<file path="src/rtl/mcpu_pkg.sv">
// Shared types and helpers for the MCPU register file.
// Provides state encoding, default sizes and an address range check.
package mcpu_pkg;

    typedef enum logic [0:0] {
        RF_INIT = 1'b0,
        RF_RUN  = 1'b1
    } rf_state_t;

    localparam int MCPU_WIDTH = 16;
    localparam int MCPU_NREGS = 8;

    function automatic logic addr_valid(
        input logic [31:0] addr,
        input int          nregs
    );
        return addr < 32'(nregs);
    endfunction

endpackage

</file>
<file path="src/rtl/rf_read_port.sv">
// One registered read port: range/R0 masking, write bypass, busy report.
// Ports: clk, rst, run/flush qualifiers, addr, raw array data, busy bit,
// write bus for bypass; outputs rd_data (registered) and rd_busy (comb).
module rf_read_port
    import mcpu_pkg::*;
#(
    parameter int WIDTH   = 16,
    parameter int NREGS   = 8,
    parameter int R0_ZERO = 0,
    parameter int AW      = 3
) (
    input  logic             clk,
    input  logic             rst,
    input  logic             run,
    input  logic             flush,
    input  logic [AW-1:0]    addr,
    input  logic [WIDTH-1:0] raw_data,
    input  logic             busy_bit,
    input  logic             wr_en,
    input  logic [AW-1:0]    wr_addr,
    input  logic [WIDTH-1:0] wr_data,
    output logic [WIDTH-1:0] rd_data,
    output logic             rd_busy
);

    logic hit;
    logic ok;

    assign hit = wr_en && (wr_addr == addr);
    assign ok  = addr_valid(32'(addr), NREGS)
              && !((R0_ZERO != 0) && (addr == '0));

    // A completing write is treated as already resolved.
    assign rd_busy = run && ok && busy_bit && !hit;

    always_ff @(posedge clk or posedge rst) begin
        if (rst) begin
            rd_data <= '0;
        end else if (!run || flush || !ok) begin
            rd_data <= '0;
        end else if (hit) begin
            rd_data <= wr_data;
        end else begin
            rd_data <= raw_data;
        end
    end

endmodule

</file>
<file path="src/rtl/regfile_sb.sv">
// Register file with NRD read ports, bypassed write, busy scoreboard
// and a clear sequencer. Ports: clk, rst, clr_req, init_done, rd_addr,
// rd_data, rd_busy, wr_en/wr_addr/wr_data, rsv_en/rsv_addr, busy_vec.
module regfile_sb
    import mcpu_pkg::*;
#(
    parameter  int WIDTH   = MCPU_WIDTH,
    parameter  int NREGS   = MCPU_NREGS,
    parameter  int NRD     = 2,
    parameter  int R0_ZERO = 0,
    localparam int AW      = $clog2(NREGS)
) (
    input  logic               clk,
    input  logic               rst,
    input  logic               clr_req,
    output logic               init_done,
    input  logic [NRD*AW-1:0]  rd_addr,
    output logic [NRD*WIDTH-1:0] rd_data,
    output logic [NRD-1:0]     rd_busy,
    input  logic               wr_en,
    input  logic [AW-1:0]      wr_addr,
    input  logic [WIDTH-1:0]   wr_data,
    input  logic               rsv_en,
    input  logic [AW-1:0]      rsv_addr,
    output logic [NREGS-1:0]   busy_vec
);

    localparam logic [AW-1:0] LAST = AW'(NREGS - 1);

    rf_state_t        state;
    logic [AW-1:0]    idx;
    logic [WIDTH-1:0] mem [NREGS];
    logic [NREGS-1:0] busy_nxt;
    logic             run;
    logic             accept;
    logic             wr_ok;
    logic             rsv_ok;

    assign run       = (state == RF_RUN);
    assign init_done = run;
    // A clear request discards any same-cycle write or reservation.
    assign accept    = run && !clr_req;

    assign wr_ok  = accept && wr_en
                 && addr_valid(32'(wr_addr), NREGS)
                 && !((R0_ZERO != 0) && (wr_addr == '0));
    assign rsv_ok = accept && rsv_en
                 && addr_valid(32'(rsv_addr), NREGS)
                 && !((R0_ZERO != 0) && (rsv_addr == '0));

    // Set after clear: a new producer supersedes the completing one.
    always_comb begin
        busy_nxt = busy_vec;
        if (wr_ok) busy_nxt[wr_addr] = 1'b0;
        if (rsv_ok) busy_nxt[rsv_addr] = 1'b1;
    end

    always_ff @(posedge clk or posedge rst) begin
        if (rst) begin
            state    <= RF_INIT;
            idx      <= '0;
            busy_vec <= '0;
        end else begin
            unique case (state)
                RF_INIT: begin
                    busy_vec <= '0;
                    if (idx == LAST) begin
                        state <= RF_RUN;
                        idx   <= '0;
                    end else begin
                        idx <= idx + 1'b1;
                    end
                end
                RF_RUN: begin
                    if (clr_req) begin
                        state    <= RF_INIT;
                        idx      <= '0;
                        busy_vec <= '0;
                    end else begin
                        busy_vec <= busy_nxt;
                    end
                end
            endcase
        end
    end

    // Storage is not reset; the INIT sweep zeroes it instead.
    always_ff @(posedge clk) begin
        if (state == RF_INIT) begin
            mem[idx] <= '0;
        end else if (wr_ok) begin
            mem[wr_addr] <= wr_data;
        end
    end

    for (genvar p = 0; p < NRD; p++) begin : g_port
        logic [AW-1:0]    a;
        logic [WIDTH-1:0] raw;
        logic             bsy;

        assign a   = rd_addr[p*AW +: AW];
        assign raw = addr_valid(32'(a), NREGS) ? mem[a] : '0;
        assign bsy = addr_valid(32'(a), NREGS) ? busy_vec[a] : 1'b0;

        rf_read_port #(
            .WIDTH   (WIDTH),
            .NREGS   (NREGS),
            .R0_ZERO (R0_ZERO),
            .AW      (AW)
        ) u_port (
            .clk      (clk),
            .rst      (rst),
            .run      (run),
            .flush    (clr_req),
            .addr     (a),
            .raw_data (raw),
            .busy_bit (bsy),
            .wr_en    (wr_en),
            .wr_addr  (wr_addr),
            .wr_data  (wr_data),
            .rd_data  (rd_data[p*WIDTH +: WIDTH]),
            .rd_busy  (rd_busy[p])
        );
    end

endmodule

</file>
<file path="config.mk">
export PLATFORM = ihp-sg13g2
export DESIGN_NAME = regfile_sb
export DESIGN_NICKNAME = d
export VERILOG_FILES = /design/src/rtl/mcpu_pkg.sv /design/src/rtl/rf_read_port.sv /design/src/rtl/regfile_sb.sv
export SDC_FILE = /design/constraint.sdc
export NUM_CORES = 1
export LEC_CHECK = 0
export ABC_AREA = 1
export BUFFER_PORTS_ARGS = -buffer_cell sg13g2_buf_2
export CAP_MARGIN = 20
export CELL_PAD_IN_SITES_DETAIL_PLACEMENT = 0
export CELL_PAD_IN_SITES_GLOBAL_PLACEMENT = 1
export CORE_MARGIN = 22
export CORE_UTILIZATION = 45
export DETAILED_ROUTE_END_ITERATION = 12
export PLACE_DENSITY = 0.87
export SYNTH_ARGS = -nofsm -noshare
export SYNTH_HDL_FRONTEND = slang
export SYNTH_SLANG_ARGS = --single-unit
</file>
<file path="constraint.sdc">
create_clock -name clk -period 1.8 [get_ports clk]
set_clock_uncertainty 0.05 [all_clocks]
set_input_delay 0.36 -clock clk [delete_from_list [all_inputs] [get_ports clk]]
set_output_delay 0.36 -clock clk [all_outputs]
set_load 0.05 [all_outputs]
</file>
# Word level (Yosys, flattened, before mapping)
# Memories as Yosys holds them, arrays and structs flattened.
# Index checks and enable logic that the tools add are counted.
[classes]
n_eq_ne = 4
bitwise = 4
add_sub_neg = 1
n_mux = 29
magnitude_cmp = 6
reduce_logical = 17
[ops]
columns = ["op", "count"]
rows = [
  ["16-bit 2-to-1 mux", 5],
  ["8-bit 2-to-1 mux", 3],
  ["3-bit by 4-bit < comparator with 1-bit output (second input constant)", 4],
  ["8-bit case mux with 2 select lines", 1],
  ["16-bit OR reduction", 1],
  ["1-bit logical AND", 11],
  ["1-bit 2-to-1 mux", 11],
  ["3-bit 2-to-1 mux", 3],
  ["8-bit bitwise AND", 1],
  ["8-bit NOT", 1],
  ["8-bit bitwise OR", 1],
  ["1-bit binary-select mux with 3-bit select", 2],
  ["1-bit demux with 3-bit select", 2],
  ["3-bit == test", 2],
  ["3-bit by 1-bit >= comparator with 1-bit output (second input constant)", 2],
  ["3-bit case mux with 2 select lines", 1],
  ["1-bit zero test", 4],
  ["3-bit by 1-bit adder with 3-bit output (second input constant)", 1],
  ["3-bit == test (second input constant)", 1],
  ["2-bit inequality test (second input constant)", 1],
  ["1-bit case mux with 2 select lines", 1],
  ["1-bit logical OR", 1],
  ["1-bit NOT", 1],
]
[totals]
in_bits = 33
mem_count = 1
reg_bits = 44
mem_bits_rw = 128
[memory_table]
columns = ["memory", "depth", "width", "rd", "rd_ports_with_merged_regs", "wr", "line", "rtl"]
rows = [
  ["mem", 8, 16, 2, 0, 1, "regfile_sb.sv:32", "logic [WIDTH-1:0] mem [NREGS];"],
]

# Logic depth before layout (Yosys ltp)
# Gate-level depths: netlist of the first run.
[depth]
word_depth = 11
depth_mapped = 12

# Cells and area by module
# From an unflattened synthesis of the first run, not the netlist that was laid out.
[unflattened]
hier_cells = 1447
hier_area_um2 = 19851.9
[modules_own_cells]
columns = ["module", "area_per_inst_um2", "cells_each", "instances", "seq_area_each_um2"]
rows = [
  ["regfile_sb", 16615.0, 1227, 1, 6858.4],
  ["rf_read_port", 1618.4, 110, 2, 783.8],
]

# Worst setup path before layout of the first run
# OpenSTA, ideal clock, no wires.
[synth_timing]
path_type = "input port to output port"
from = "input wr_addr[2]"
to = "output rd_busy[0]"
n_path_buf = 4
slack_ns = 0.205
arrival_time_ns = 1.185
cell_stages = 10
path_cell_list = "buf_4 inv_1 nor2_1 nor3_1 nand2_1 buf_2 buf_4 nand2_1 a21oi_1 buf_1"
[synth_between]
elab_chain_cells = 4
[synth_lines]
columns = ["element", "line", "rtl"]
rows = [
  ["start, declared", "regfile_sb.sv:21", "input logic [AW-1:0] wr_addr,"],
  ["3-bit == test", "rf_read_port.sv:29", "assign hit = wr_en && (wr_addr == addr);"],
  ["1-bit logical AND", "rf_read_port.sv:29", ""],
  ["1-bit zero test", "rf_read_port.sv:34", "assign rd_busy = run && ok && busy_bit && !hit;"],
  ["1-bit logical AND", "rf_read_port.sv:34", ""],
  ["end, declared", "regfile_sb.sv:19", "output logic [NRD-1:0] rd_busy,"],
]
# No other way between the ends.

# Worst setup path after layout of the first run
[layout_timing]
from = "register state (netlist: init_done)"
to = "memory mem[7][9]"
[layout_between]
elab_chain_cells = 7
word_cells_on_any_way = 10
classes_between = "mux: 7; reduce/logical: 3"
[layout_lines]
columns = ["element", "line", "rtl"]
rows = [
  ["start, declared", "regfile_sb.sv:30", "rf_state_t state;"],
  ["start signal, assigned", "regfile_sb.sv:60", "state <= RF_INIT;"],
  ["start signal, assigned", "regfile_sb.sv:68", "state <= RF_RUN;"],
  ["start signal, assigned", "regfile_sb.sv:76", "state <= RF_INIT;"],
  ["1-bit logical AND", "regfile_sb.sv:42", "assign accept = run && !clr_req;"],
  ["1-bit logical AND", "regfile_sb.sv:44", "assign wr_ok = accept && wr_en"],
  ["1-bit 2-to-1 mux", "regfile_sb.sv:91", "end else if (wr_ok) begin"],
  ["1-bit 2-to-1 mux", "regfile_sb.sv:89", "if (state == RF_INIT) begin"],
  ["1-bit 2-to-1 mux (not written as such)", "regfile_sb.sv:92", "mem[wr_addr] <= wr_data;"],
  ["16-bit OR reduction (no line)", "--", ""],
  ["16-bit 2-to-1 mux (no line), or another cell as far along", "--", ""],
  ["end, declared", "regfile_sb.sv:32", ""],
]
# Several ways; a longest one is shown, not always the timed one.

==> results of run 1 <==
[final cells by class]
| cell class | instances | share of cell area |
|---|---|---|
| clock inverters | 12 | 0.00289 |
| inverters | 39 | 0.0101 |
| tie cells | 128 | 0.0411 |
| clock buffers | 49 | 0.0666 |
| repair buffers | 268 | 0.104 |
| multi-input cells | 1077 | 0.402 |
| flip-flops and latches | 172 | 0.373 |
[flip-flops by register name, indices dropped and copies added, names as in the netlist]
name / flops
idx: 3
g_port.u_port.rd_data: 32
init_done: 1
mem: 128
busy_vec: 8
[metal layers]
metal / wire length, um / vias up
Metal1: - / 5257
Metal2: 23800 / 4774
Metal3: 23400 / 409
Metal4: 2720 / 6
Metal5: 44 / -
[layout by cell type, fill, tap and decap left out, drive strengths merged]
cell	instances
nand4	8
tiehi	128
nand2	543
buf	317
nand2b	1
inv	51
dfrbpq	172
a21oi	37
nand3	317
nor3	2
nor2	50
o21ai	66
nor2b	49
xor2	3
a22oi	1
[power breakdown]
group | switching, W | internal, W
clock | 0.00132 | 0.00266
combinational | 0.00241 | 0.00114
sequential | 0.000357 | 0.00607
total | 0.00408 | 0.00987
[cell families after synthesis]
group                  Yosys count  share of synthesized area
buffers and inverters          167                     0.0905
AO/OA/AOI/OAI                  104                     0.0493
other                            1                   0.000377
AND/OR/NAND/NOR                970                      0.420
flip-flops                     172                      0.437
XOR/XNOR                         3                    0.00226
[worst min-delay path by stage]
stage               slack, ns         from  cells past startpoint          end
global placement         0.24    mem[6][6]                      2    mem[6][6]
global route             0.13  rsv_addr[1]                      3  busy_vec[6]
detailed placement       0.24    mem[7][9]                      2    mem[7][9]
CTS                      0.12  rsv_addr[2]                      3  busy_vec[4]
finish                   0.16  rsv_addr[2]                      3  busy_vec[6]
floorplan                0.22   mem[0][10]                      2   mem[0][10]
[through the flow]
| stage | utilization | hold WS (ns) | instances | setup slack (ns) |
|---|---|---|---|---|
| floorplan | - | 0.225 | 1544 | 0.205 |
| global placement | 0.499 | 0.239 | 1684 | 0.0693 |
| detailed placement | 0.499 | 0.240 | 1684 | 0.0270 |
| CTS | 0.536 | 0.123 | 1745 | 0.148 |
| global route | 0.536 | 0.127 | 1745 | 0.00703 |
| finish | 0.536 | 0.161 | 1745 | 0.177 |
[critical path, delay by kind of cell (launching register included)]
| kind | cells | cell delay (ns) |
|---|---|---|
| DFF | 1 | 0.26 |
| buffers and inverters | 2 | 0.41 |
| and+or+nand+nor | 4 | 0.79 |
==> reports/results.txt, run 1 <==
final wirelength -> 50.0 mm
Metal4 usage -> 0.00317
GP Congestion -> 0.524
DP HPWL -> 37.7 mm
grt Metal3 use -> 0.175
ranking of synthesized cells by area -> dfrbpq_1 (44%), nand2_1 (17%), nand3_1 (15%)
DRC errors left -> 0
total power -> 0.0140 W
H-tree depth -> 5
Max-slew headroom -> 0.828
most frequent cell after synthesis -> nand2_1
Yosys cell types -> 24
# setup viols final -> 0
diode count -> 0
I/O Buffers -> 75
pwr/cell area -> 618 nW/um^2
Num CTS Buffers -> 49
most frequent cell on the critical path -> nand3_1
CP max stage cell -> nor2b_1
die area -> 63000 um^2
initial antenna violation count -> 0
worst r2r dst -> mem[7][9]
die width -> 251 um
ys flop type -> dfrbpq_1
maximum clock frequency -> 616 MHz
layout cell share with drive strength beyond 1 -> 0.163
CTS Sinks -> 172
Avg Inst Size Synth -> 13.6 um^2
area grow syn2layout -> 17.2%
clock root buffer -> buf_8
multi-input logic area -> 9090 um^2
leakage -> 1320 nW
Reg2Reg Depth -> 6
Avg WL per Cell -> 28.6 um
vias post-DR -> 10446
synthesized area -> 19300 um^2
Final Hold Violating Endpoints -> 0
Hold WC Path Type -> primary input to register
IO Count -> 76
TAP cells -> 0
Final Cycle Share -> 0.902
status -> complete, but fails checks
DRT antenna net count -> 0
Placeable Area -> 42100 um^2
critical path type -> register to register
register area -> 8430 um^2
worst slew pin tran -> 0.431 ns
largest net degree at the start of global routing -> 17
global-route wire length before repair -> 74.9 mm
unrepaired setup endpoints after global routing -> false
design area -> 22600 um^2
max-slew violations -> 0
CP startpoint -> init_done
Critical Path Start Type -> register
max-fanout violation count -> 1
synthesized flop and latch total -> 172
slowest cell delay on critical path -> 0.29 ns
sequential-to-total area share from yosys stat -> 0.437
crit path to -> mem[7][9]
Synth Instances -> 1417
failing checks -> fanout limit
Critical R2R Launch -> init_done
CP Cell Sequence -> nand3_1 -> buf_1 -> buf_2 -> nor2b_1 -> nand3_1 -> nand2_2
Final min period -> 1.62 ns
row cnt -> 54
GRT Residual Overflow -> 0
max_cap viols -> 0
Peak supply drop -> 15.5 mV
Initial Util -> 0.457
fillers -> 2494
list of most frequent post-synthesis cells -> nand2_1 (450), nand3_1 (317), dfrbpq_1 (172)
GRT Total Usage -> 0.106
area leader, netlist -> dfrbpq_1
Data arrival, critical path -> 1.83 ns
GRT Max-Usage Layer -> Metal2
Initial DRC Count -> 636
cts hold-fix bufs -> 0
clk buf depth -> 3
Worst Setup End Kind -> register
CTS tree -> done
Pre-antenna DRT Iters -> 5
Die H -> 251 um
register clock-pin slew on the reported worst setup and hold paths -> 0.03 ns
Final nets -> 1768
Post-CTS Resized -> 0
worst skew pair latency -> 0.37 ns
number of setup buffers added after CTS -> 0
CP Data Required Time -> 2.01 ns
crit path max fanout -> 8
synth warn -> 1
vias per cell -> 5.99
vias in the first global route -> 10276
placed cell area -> 21000 um^2
Worst R2R Setup Slack -> 0.18 ns
area fraction of the dominant cell type after synthesis -> 0.437
Final TNS setup -> 0 ns
grt Metal2 use -> 0.254
(Power assumes the default switching activity.)
==> run 2: changes to the inputs <==
--- a/config.mk
+++ b/config.mk
@@ -5,7 +5,6 @@
 export SDC_FILE = /design/constraint.sdc
 export NUM_CORES = 1
 export LEC_CHECK = 0
-export ABC_AREA = 1
 export BUFFER_PORTS_ARGS = -buffer_cell sg13g2_buf_2
 export CAP_MARGIN = 20
 export CELL_PAD_IN_SITES_DETAIL_PLACEMENT = 0
@@ -13,7 +12,7 @@
 export CORE_MARGIN = 22
 export CORE_UTILIZATION = 45
 export DETAILED_ROUTE_END_ITERATION = 12
-export PLACE_DENSITY = 0.87
+export PLACE_DENSITY = 0.82
 export SYNTH_ARGS = -nofsm -noshare
 export SYNTH_HDL_FRONTEND = slang
 export SYNTH_SLANG_ARGS = --single-unit
==> reports/results.txt, run 2 <==
status -> complete, but fails checks (unchanged)
failing checks -> fanout limit (unchanged)
Num CTS Buffers -> 49 (unchanged)
worst skew pair latency -> 0.38 ns (was 0.37 ns)
Final TNS setup -> 0 ns (unchanged)
register clock-pin slew on the reported worst setup and hold paths -> 0.03 ns (about the same)
CP Data Required Time -> 1.39 ns (was 2.01 ns)
synthesized area -> 16600 um^2 (was 19300 um^2)
diode count -> 0 (unchanged)
GP Congestion -> 0.493 (was 0.524)
Critical Path Start Type -> primary input (was register)
DP HPWL -> 24.0 mm (was 37.7 mm)
Initial Util -> 0.459 (was 0.457)
maximum clock frequency -> 620 MHz (was 616 MHz)
Reg2Reg Depth -> 6 (unchanged)
TAP cells -> 0 (unchanged)
commonest non-fill, non-tap cells in the layout -> dfrbpq_1 (172), mux2_1 (134), tiehi (128) (was nand2_1 (450), nand3_1 (317), dfrbpq_1 (172))
vias per cell -> 6.09 (was 5.99)
initial antenna violation count -> 0 (unchanged)
area fraction of the dominant cell type after synthesis -> 0.508 (was 0.437)
vias in the first global route -> 6515 (was 10276)
crit path max fanout -> 4 (was 8)
# setup viols final -> 0 (unchanged)
final wirelength -> 32.0 mm (was 50.0 mm)
most common cell after layout, fill and taps aside -> dfrbpq_1 (was nand2_1)
synth warn -> 1 (unchanged)
setup ws final -> 0.187 ns (was 0.177 ns)
Die H -> 236 um (was 251 um)
unrepaired setup endpoints after global routing -> false (unchanged)
Synth Instances -> 683 (was 1417)
Initial DRC Count -> 270 (was 636)
die area -> 55700 um^2 (was 63000 um^2)
Critical R2R Launch -> init_done (unchanged)
Data arrival, critical path -> 1.20 ns (was 1.83 ns)
Final nets -> 982 (was 1768)
IO Count -> 76 (unchanged)
cell count after placement -> 898 (was 1684)
max-slew violations -> 0 (unchanged)
leakage -> 1180 nW (was 1320 nW)
area leader, netlist -> dfrbpq_1 (unchanged)
synthesized flop and latch total -> 172 (unchanged)
die width -> 236 um (was 251 um)
worst r2r dst -> mem[3][0] (was mem[7][9])
Pre-antenna DRT Iters -> 4 (was 5)
Hold WC Path Type -> primary input to register (unchanged)
max_cap viols -> 0 (unchanged)
CP delay by family, top -> simple AND/OR/NAND/NOR gates (unchanged)
critical path type -> primary input to output pin (was register to register)
final hold slack -> 0.146 ns (was 0.161 ns)
CTS Sinks -> 172 (unchanged)
GRT Residual Overflow -> 0 (unchanged)
ys flop type -> dfrbpq_1 (unchanged)
pwr/cell area -> 625 nW/um^2 (was 618 nW/um^2)
I/O Buffers -> 75 (unchanged)
H-tree depth -> 5 (unchanged)
CP Cell Sequence -> buf_2 -> xnor2_1 -> nand4_1 -> and3_1 -> buf_2 (was nand3_1 -> buf_1 -> buf_2 -> nor2b_1 -> nand3_1 -> nand2_2)
ranking of synthesized cells by area -> dfrbpq_1 (51%), mux4_1 (16%), mux2_1 (15%) (was dfrbpq_1 (44%), nand2_1 (17%), nand3_1 (15%))
most frequent cell on the critical path -> buf_2 (was nand3_1)
hold path startpoint -> rsv_addr[2] (unchanged)
cell depth of the worst hold path -> 3 (unchanged)
number of setup buffers added after CTS -> 0 (unchanged)
Placeable Area -> 36200 um^2 (was 42100 um^2)
cts hold-fix bufs -> 0 (unchanged)
clk buf depth -> 3 (unchanged)
global-route wire length before repair -> 48.9 mm (was 74.9 mm)
Worst Setup End Kind -> output pin (was register)
Final min period -> 1.61 ns (was 1.62 ns)
CTS tree -> done (unchanged)
registers with the most flip-flops -> mem: 128 flops, g_port.u_port.rd_data: 32 flops, busy_vec: 8 flops (unchanged)
pre-CTS WS -> 0.0318 ns (was 0.0270 ns)
Final Hold Violating Endpoints -> 0 (unchanged)
Post-CTS Resized -> 0 (unchanged)
sequential-to-total area share from yosys stat -> 0.508 (was 0.437)
GRT Total Usage -> 0.0786 (was 0.106)
Yosys cell types -> 27 (was 24)
row cnt -> 50 (was 54)
DRT antenna net count -> 0 (unchanged)
Worst R2R Setup Slack -> 0.29 ns (was 0.18 ns)
Cell Count, Final, Fillers Out -> 959 (was 1745)
Final Cycle Share -> 0.896 (was 0.902)
slowest cell delay on critical path -> 0.28 ns (was 0.29 ns)
Avg Inst Size Synth -> 24.3 um^2 (was 13.6 um^2)
most frequent cell after synthesis -> dfrbpq_1 (was nand2_1)
DRC errors left -> 0 (unchanged)
worst hold endpoint -> busy_vec[5] (was busy_vec[6])
Peak supply drop -> 5.87 mV (was 15.5 mV)
Top reg by flops -> mem (unchanged)
worst path buffer plus inverter count -> 2 (unchanged)
worst slew pin tran -> 0.326 ns (was 0.431 ns)
area grow syn2layout -> 17.6% (was 17.2%)
Avg WL per Cell -> 33.4 um (was 28.6 um)
CP max stage cell -> nand4_1 (was nor2b_1)
clock root buffer -> buf_8 (unchanged)
vias post-DR -> 5838 (was 10446)
max-fanout violation count -> 1 (unchanged)
max reg flops -> 128 (unchanged)
Max-slew headroom -> 0.870 (was 0.828)
list of most frequent post-synthesis cells -> dfrbpq_1 (172), mux2_1 (134), a21oi_1 (70) (was nand2_1 (450), nand3_1 (317), dfrbpq_1 (172))
layout cell share with drive strength beyond 1 -> 0.163 (about the same)
largest net degree at the start of global routing -> 17 (unchanged)
-- run 2: cell type report --
type | instances | area (um^2)
fill | 1865 | 16700
sequential | 172 | 8430
multi-input combinational | 423 | 7070
timing repair buffer | 171 | 1520
clock buffer | 49 | 1500
tie | 128 | 929
clock inverter | 12 | 65.3
inverter | 4 | 21.8
-- run 2: worst min-delay path, stage by stage --
cell,delay [ns]
buf_2,0.08
nand3_1,0.04
a21oi_1,0.05
-- run 2: cell families after synthesis --
logic type,synth area share
muxes,0.303
DFF,0.508
AOI/OAI and AO/OA,0.0650
and+or+nand+nor,0.0528
buffers and inverters,0.0664
xor gates and xnor gates,0.00525
other,0.000437
-- run 2: worst max path at each step --
stage               start                          end  cells past startpoint  slack [ns]
6_report       rd_addr[3]                   rd_busy[1]                      5        0.19
5_1_grt        rd_addr[0]                   rd_busy[0]                      5        0.09
3_5_place_dp   rd_addr[0]  g_port[0].u_port.rd_data[8]                      7        0.03
4_1_cts        rd_addr[0]                   rd_busy[0]                      5        0.14
3_3_place_gp   rd_addr[0]  g_port[0].u_port.rd_data[8]                      7        0.04
2_1_floorplan  rd_addr[0]                   rd_busy[0]                      6        0.08
-- run 2: through the flow --
| step | power (W) | instance area, um^2 | util |
|---|---|---|---|
| after CTS | 0.0122 | 19500 | 0.539 |
| after global placement | 0.00829 | 18000 | 0.496 |
| after global routing | 0.0126 | 19500 | 0.539 |
| after floorplan | 0.00811 | 17500 | - |
| final | 0.0122 | 19500 | 0.539 |
| after detailed placement | 0.00831 | 18000 | 0.496 |
-- run 2: where the power goes --
part	switching (W)	internal, W
clock	0.00127	0.00266
sequential	0.000248	0.00583
combinational	0.000944	0.00124
-- run 2: layer usage --
layer / global-route usage / wire, um
Metal5: 0 / 0
Metal3: 0.128 / 14500
Metal2: 0.189 / 16600
Metal4: 0.00437 / 917
==> run 3: changes to the inputs <==
==> constraint.sdc (replaced) <==
create_clock -name clk -period 1.8 [get_ports clk]
set_clock_uncertainty 0.05 [all_clocks]
set_input_delay 0.27 -clock clk [delete_from_list [all_inputs] [get_ports clk]]
set_output_delay 0.27 -clock clk [all_outputs]
set_load 0.05 [all_outputs]
==> reports/results.txt, run 3 (synthesized netlist as in run 2, its figures left out) <==
status -> complete, but fails checks (unchanged)
failing checks -> fanout limit (unchanged)
Cell Count, Final, Fillers Out -> 952 (was 959)
Avg WL per Cell -> 32.8 um (was 33.4 um)
vias post-DR -> 5859 (was 5838)
Peak supply drop -> 5.54 mV (was 5.87 mV)
max-slew violations -> 0 (unchanged)
fillers -> 1913 (was 1865)
Post-CTS Resized -> 0 (unchanged)
leakage -> 1170 nW (was 1180 nW)
row cnt -> 50 (unchanged)
Max Used Layer -> Metal5 (was Metal4)
max-fanout violation count -> 1 (unchanged)
layout cell share with drive strength beyond 1 -> 0.162 (was 0.163)
CP max stage cell -> dfrbpq_1 (was nand4_1)
CP Cell Sequence -> nand3b_1 -> buf_1 -> mux2_1 -> nand2_1 -> buf_2 -> mux2_1 (was buf_2 -> xnor2_1 -> nand4_1 -> and3_1 -> buf_2)
worst hold endpoint -> busy_vec[7] (was busy_vec[5])
vias per cell -> 6.15 (was 6.09)
final hold slack -> 0.0482 ns (was 0.146 ns)
CP delay by family, top -> buffers and inverters (was simple AND/OR/NAND/NOR gates)
Metal3 WL post-DR -> 14.8 mm (was 14.5 mm)
critical path type -> register to register (was primary input to output pin)
DP HPWL -> 23.4 mm (was 24.0 mm)
GP Congestion -> 0.489 (was 0.493)
Top reg by flops -> mem (unchanged)
clock root buffer -> buf_8 (unchanged)
Num CTS Buffers -> 49 (unchanged)
area grow syn2layout -> 17.4% (was 17.6%)
placed cell area -> 17900 um^2 (was 18000 um^2)
commonest non-fill, non-tap cells in the layout -> dfrbpq_1 (172), mux2_1 (134), tiehi (128) (unchanged)
Final min period -> 1.53 ns (was 1.61 ns)
worst skew pair latency -> 0.38 ns (about the same)
unrepaired setup endpoints after global routing -> false (unchanged)
clk buf depth -> 3 (unchanged)
die width -> 236 um (unchanged)
IO Count -> 76 (unchanged)
maximum clock frequency -> 652 MHz (was 620 MHz)
diode count -> 0 (unchanged)
cell depth of the worst hold path -> 3 (unchanged)
Final nets -> 975 (was 982)
slowest cell delay on critical path -> 0.25 ns (was 0.28 ns)
Worst Setup End Kind -> register (was output pin)
max reg flops -> 128 (unchanged)
max_cap viols -> 0 (unchanged)
registers with the most flip-flops -> mem: 128 flops, g_port.u_port.rd_data: 32 flops, busy_vec: 8 flops (unchanged)
Pre-antenna DRT Iters -> 4 (unchanged)
Placeable Area -> 36200 um^2 (unchanged)
design area -> 19500 um^2 (about the same)
Die H -> 236 um (unchanged)
Critical R2R Launch -> init_done (unchanged)
hold path startpoint -> rsv_addr[0] (was rsv_addr[2])
CTS Sinks -> 172 (unchanged)
CP Data Required Time -> 1.99 ns (was 1.39 ns)
Worst R2R Setup Slack -> 0.27 ns (was 0.29 ns)
GRT Residual Overflow -> 0 (unchanged)
Final Cycle Share -> 0.852 (was 0.896)
# setup viols final -> 0 (unchanged)
worst r2r dst -> mem[0][10] (was mem[3][0])
Layout Utilization -> 0.539 (about the same)
worst path buffer plus inverter count -> 2 (unchanged)
H-tree depth -> 5 (unchanged)
Max-slew headroom -> 0.871 (was 0.870)
Hold WC Path Type -> primary input to register (unchanged)
Metal2 wire length -> 16.0 mm (was 16.6 mm)
routed wl Metal4 -> 400 um (was 917 um)
Final TNS setup -> 0 ns (unchanged)
most common cell after layout, fill and taps aside -> dfrbpq_1 (unchanged)
cell count after placement -> 889 (was 898)
initial antenna violation count -> 0 (unchanged)
DRC errors left -> 0 (unchanged)
vias in the first global route -> 6331 (was 6515)
pwr/cell area -> 624 nW/um^2 (was 625 nW/um^2)
I/O Buffers -> 75 (unchanged)
largest net degree at the start of global routing -> 17 (unchanged)
Critical Path Start Type -> register (was primary input)
Reg2Reg Depth -> 6 (unchanged)
TAP cells -> 0 (unchanged)
crit path max fanout -> 7 (was 4)
global-route wire length before repair -> 46.9 mm (was 48.9 mm)
final wirelength -> 31.2 mm (was 32.0 mm)
most frequent cell on the critical path -> mux2_1 (was buf_2)
Data arrival, critical path -> 1.73 ns (was 1.20 ns)
DRT antenna net count -> 0 (unchanged)
CTS tree -> done (unchanged)
register clock-pin slew on the reported worst setup and hold paths -> 0.03 ns (about the same)
Initial Util -> 0.459 (unchanged)
worst slew pin tran -> 0.325 ns (was 0.326 ns)
Final Hold Violating Endpoints -> 0 (unchanged)
die area -> 55700 um^2 (unchanged)
Initial DRC Count -> 275 (was 270)
GRT Total Usage -> 0.0757 (was 0.0786)
run 3: layer usage:
layer | vias up | track usage
Metal1 | 3104 | -
Metal2 | 2684 | 0.178
Metal3 | 69 | 0.129
Metal4 | 2 | 0
Metal5 | - | 0
run 3: worst max-delay path by stage:
stage / start / endpoint / cells past startpoint
final: init_done / mem[0][10] / 6
after floorplan: rd_addr[0] / rd_busy[0] / 6
after global routing: init_done / mem[0][10] / 6
after detailed placement: wr_en / mem[0][10] / 7
after CTS: init_done / mem[0][10] / 6
after global placement: wr_en / mem[0][1] / 7
run 3: area by class of cell:
type                            count  area [um^2]  area share
Inverter                            4         21.8     0.00112
Tie cell                          128          929      0.0477
Timing Repair Buffer              164         1480      0.0760
Multi-Input combinational cell    423         7070       0.362
Sequential cell                   172         8430       0.432
Clock buffer                       49         1500      0.0772
Clock inverter                     12         65.3     0.00335
run 3: report_power, final:
group	switching, W	total, W	internal, W
Sequential	0.000245	0.00608	0.00583
Clock	0.00127	0.00393	0.00266
Combinational	0.000929	0.00215	0.00122
run 3: worst register-to-register path, stage by stage (launching register included):
cell and delay [ns]:
dfrbpq_1 0.25, nand3b_1 0.14, buf_1 0.18, mux2_1 0.20, nand2_1 0.20, buf_2 0.21
mux2_1 0.17
run 3: metrics by stage:
stage          setup slack, ns  power [W]
6_report                 0.266     0.0122
5_1_grt                 0.0884     0.0126
4_1_cts                  0.251     0.0122
3_5_place_dp             0.171    0.00827
3_3_place_gp             0.188    0.00825
2_1_floorplan            0.260    0.00811
run 3: timing repair:
action / CTS / global route
endpoints found under the hold margin: 0 / 3
setup buffers: 0 / 0
hold buffers: 0 / 2
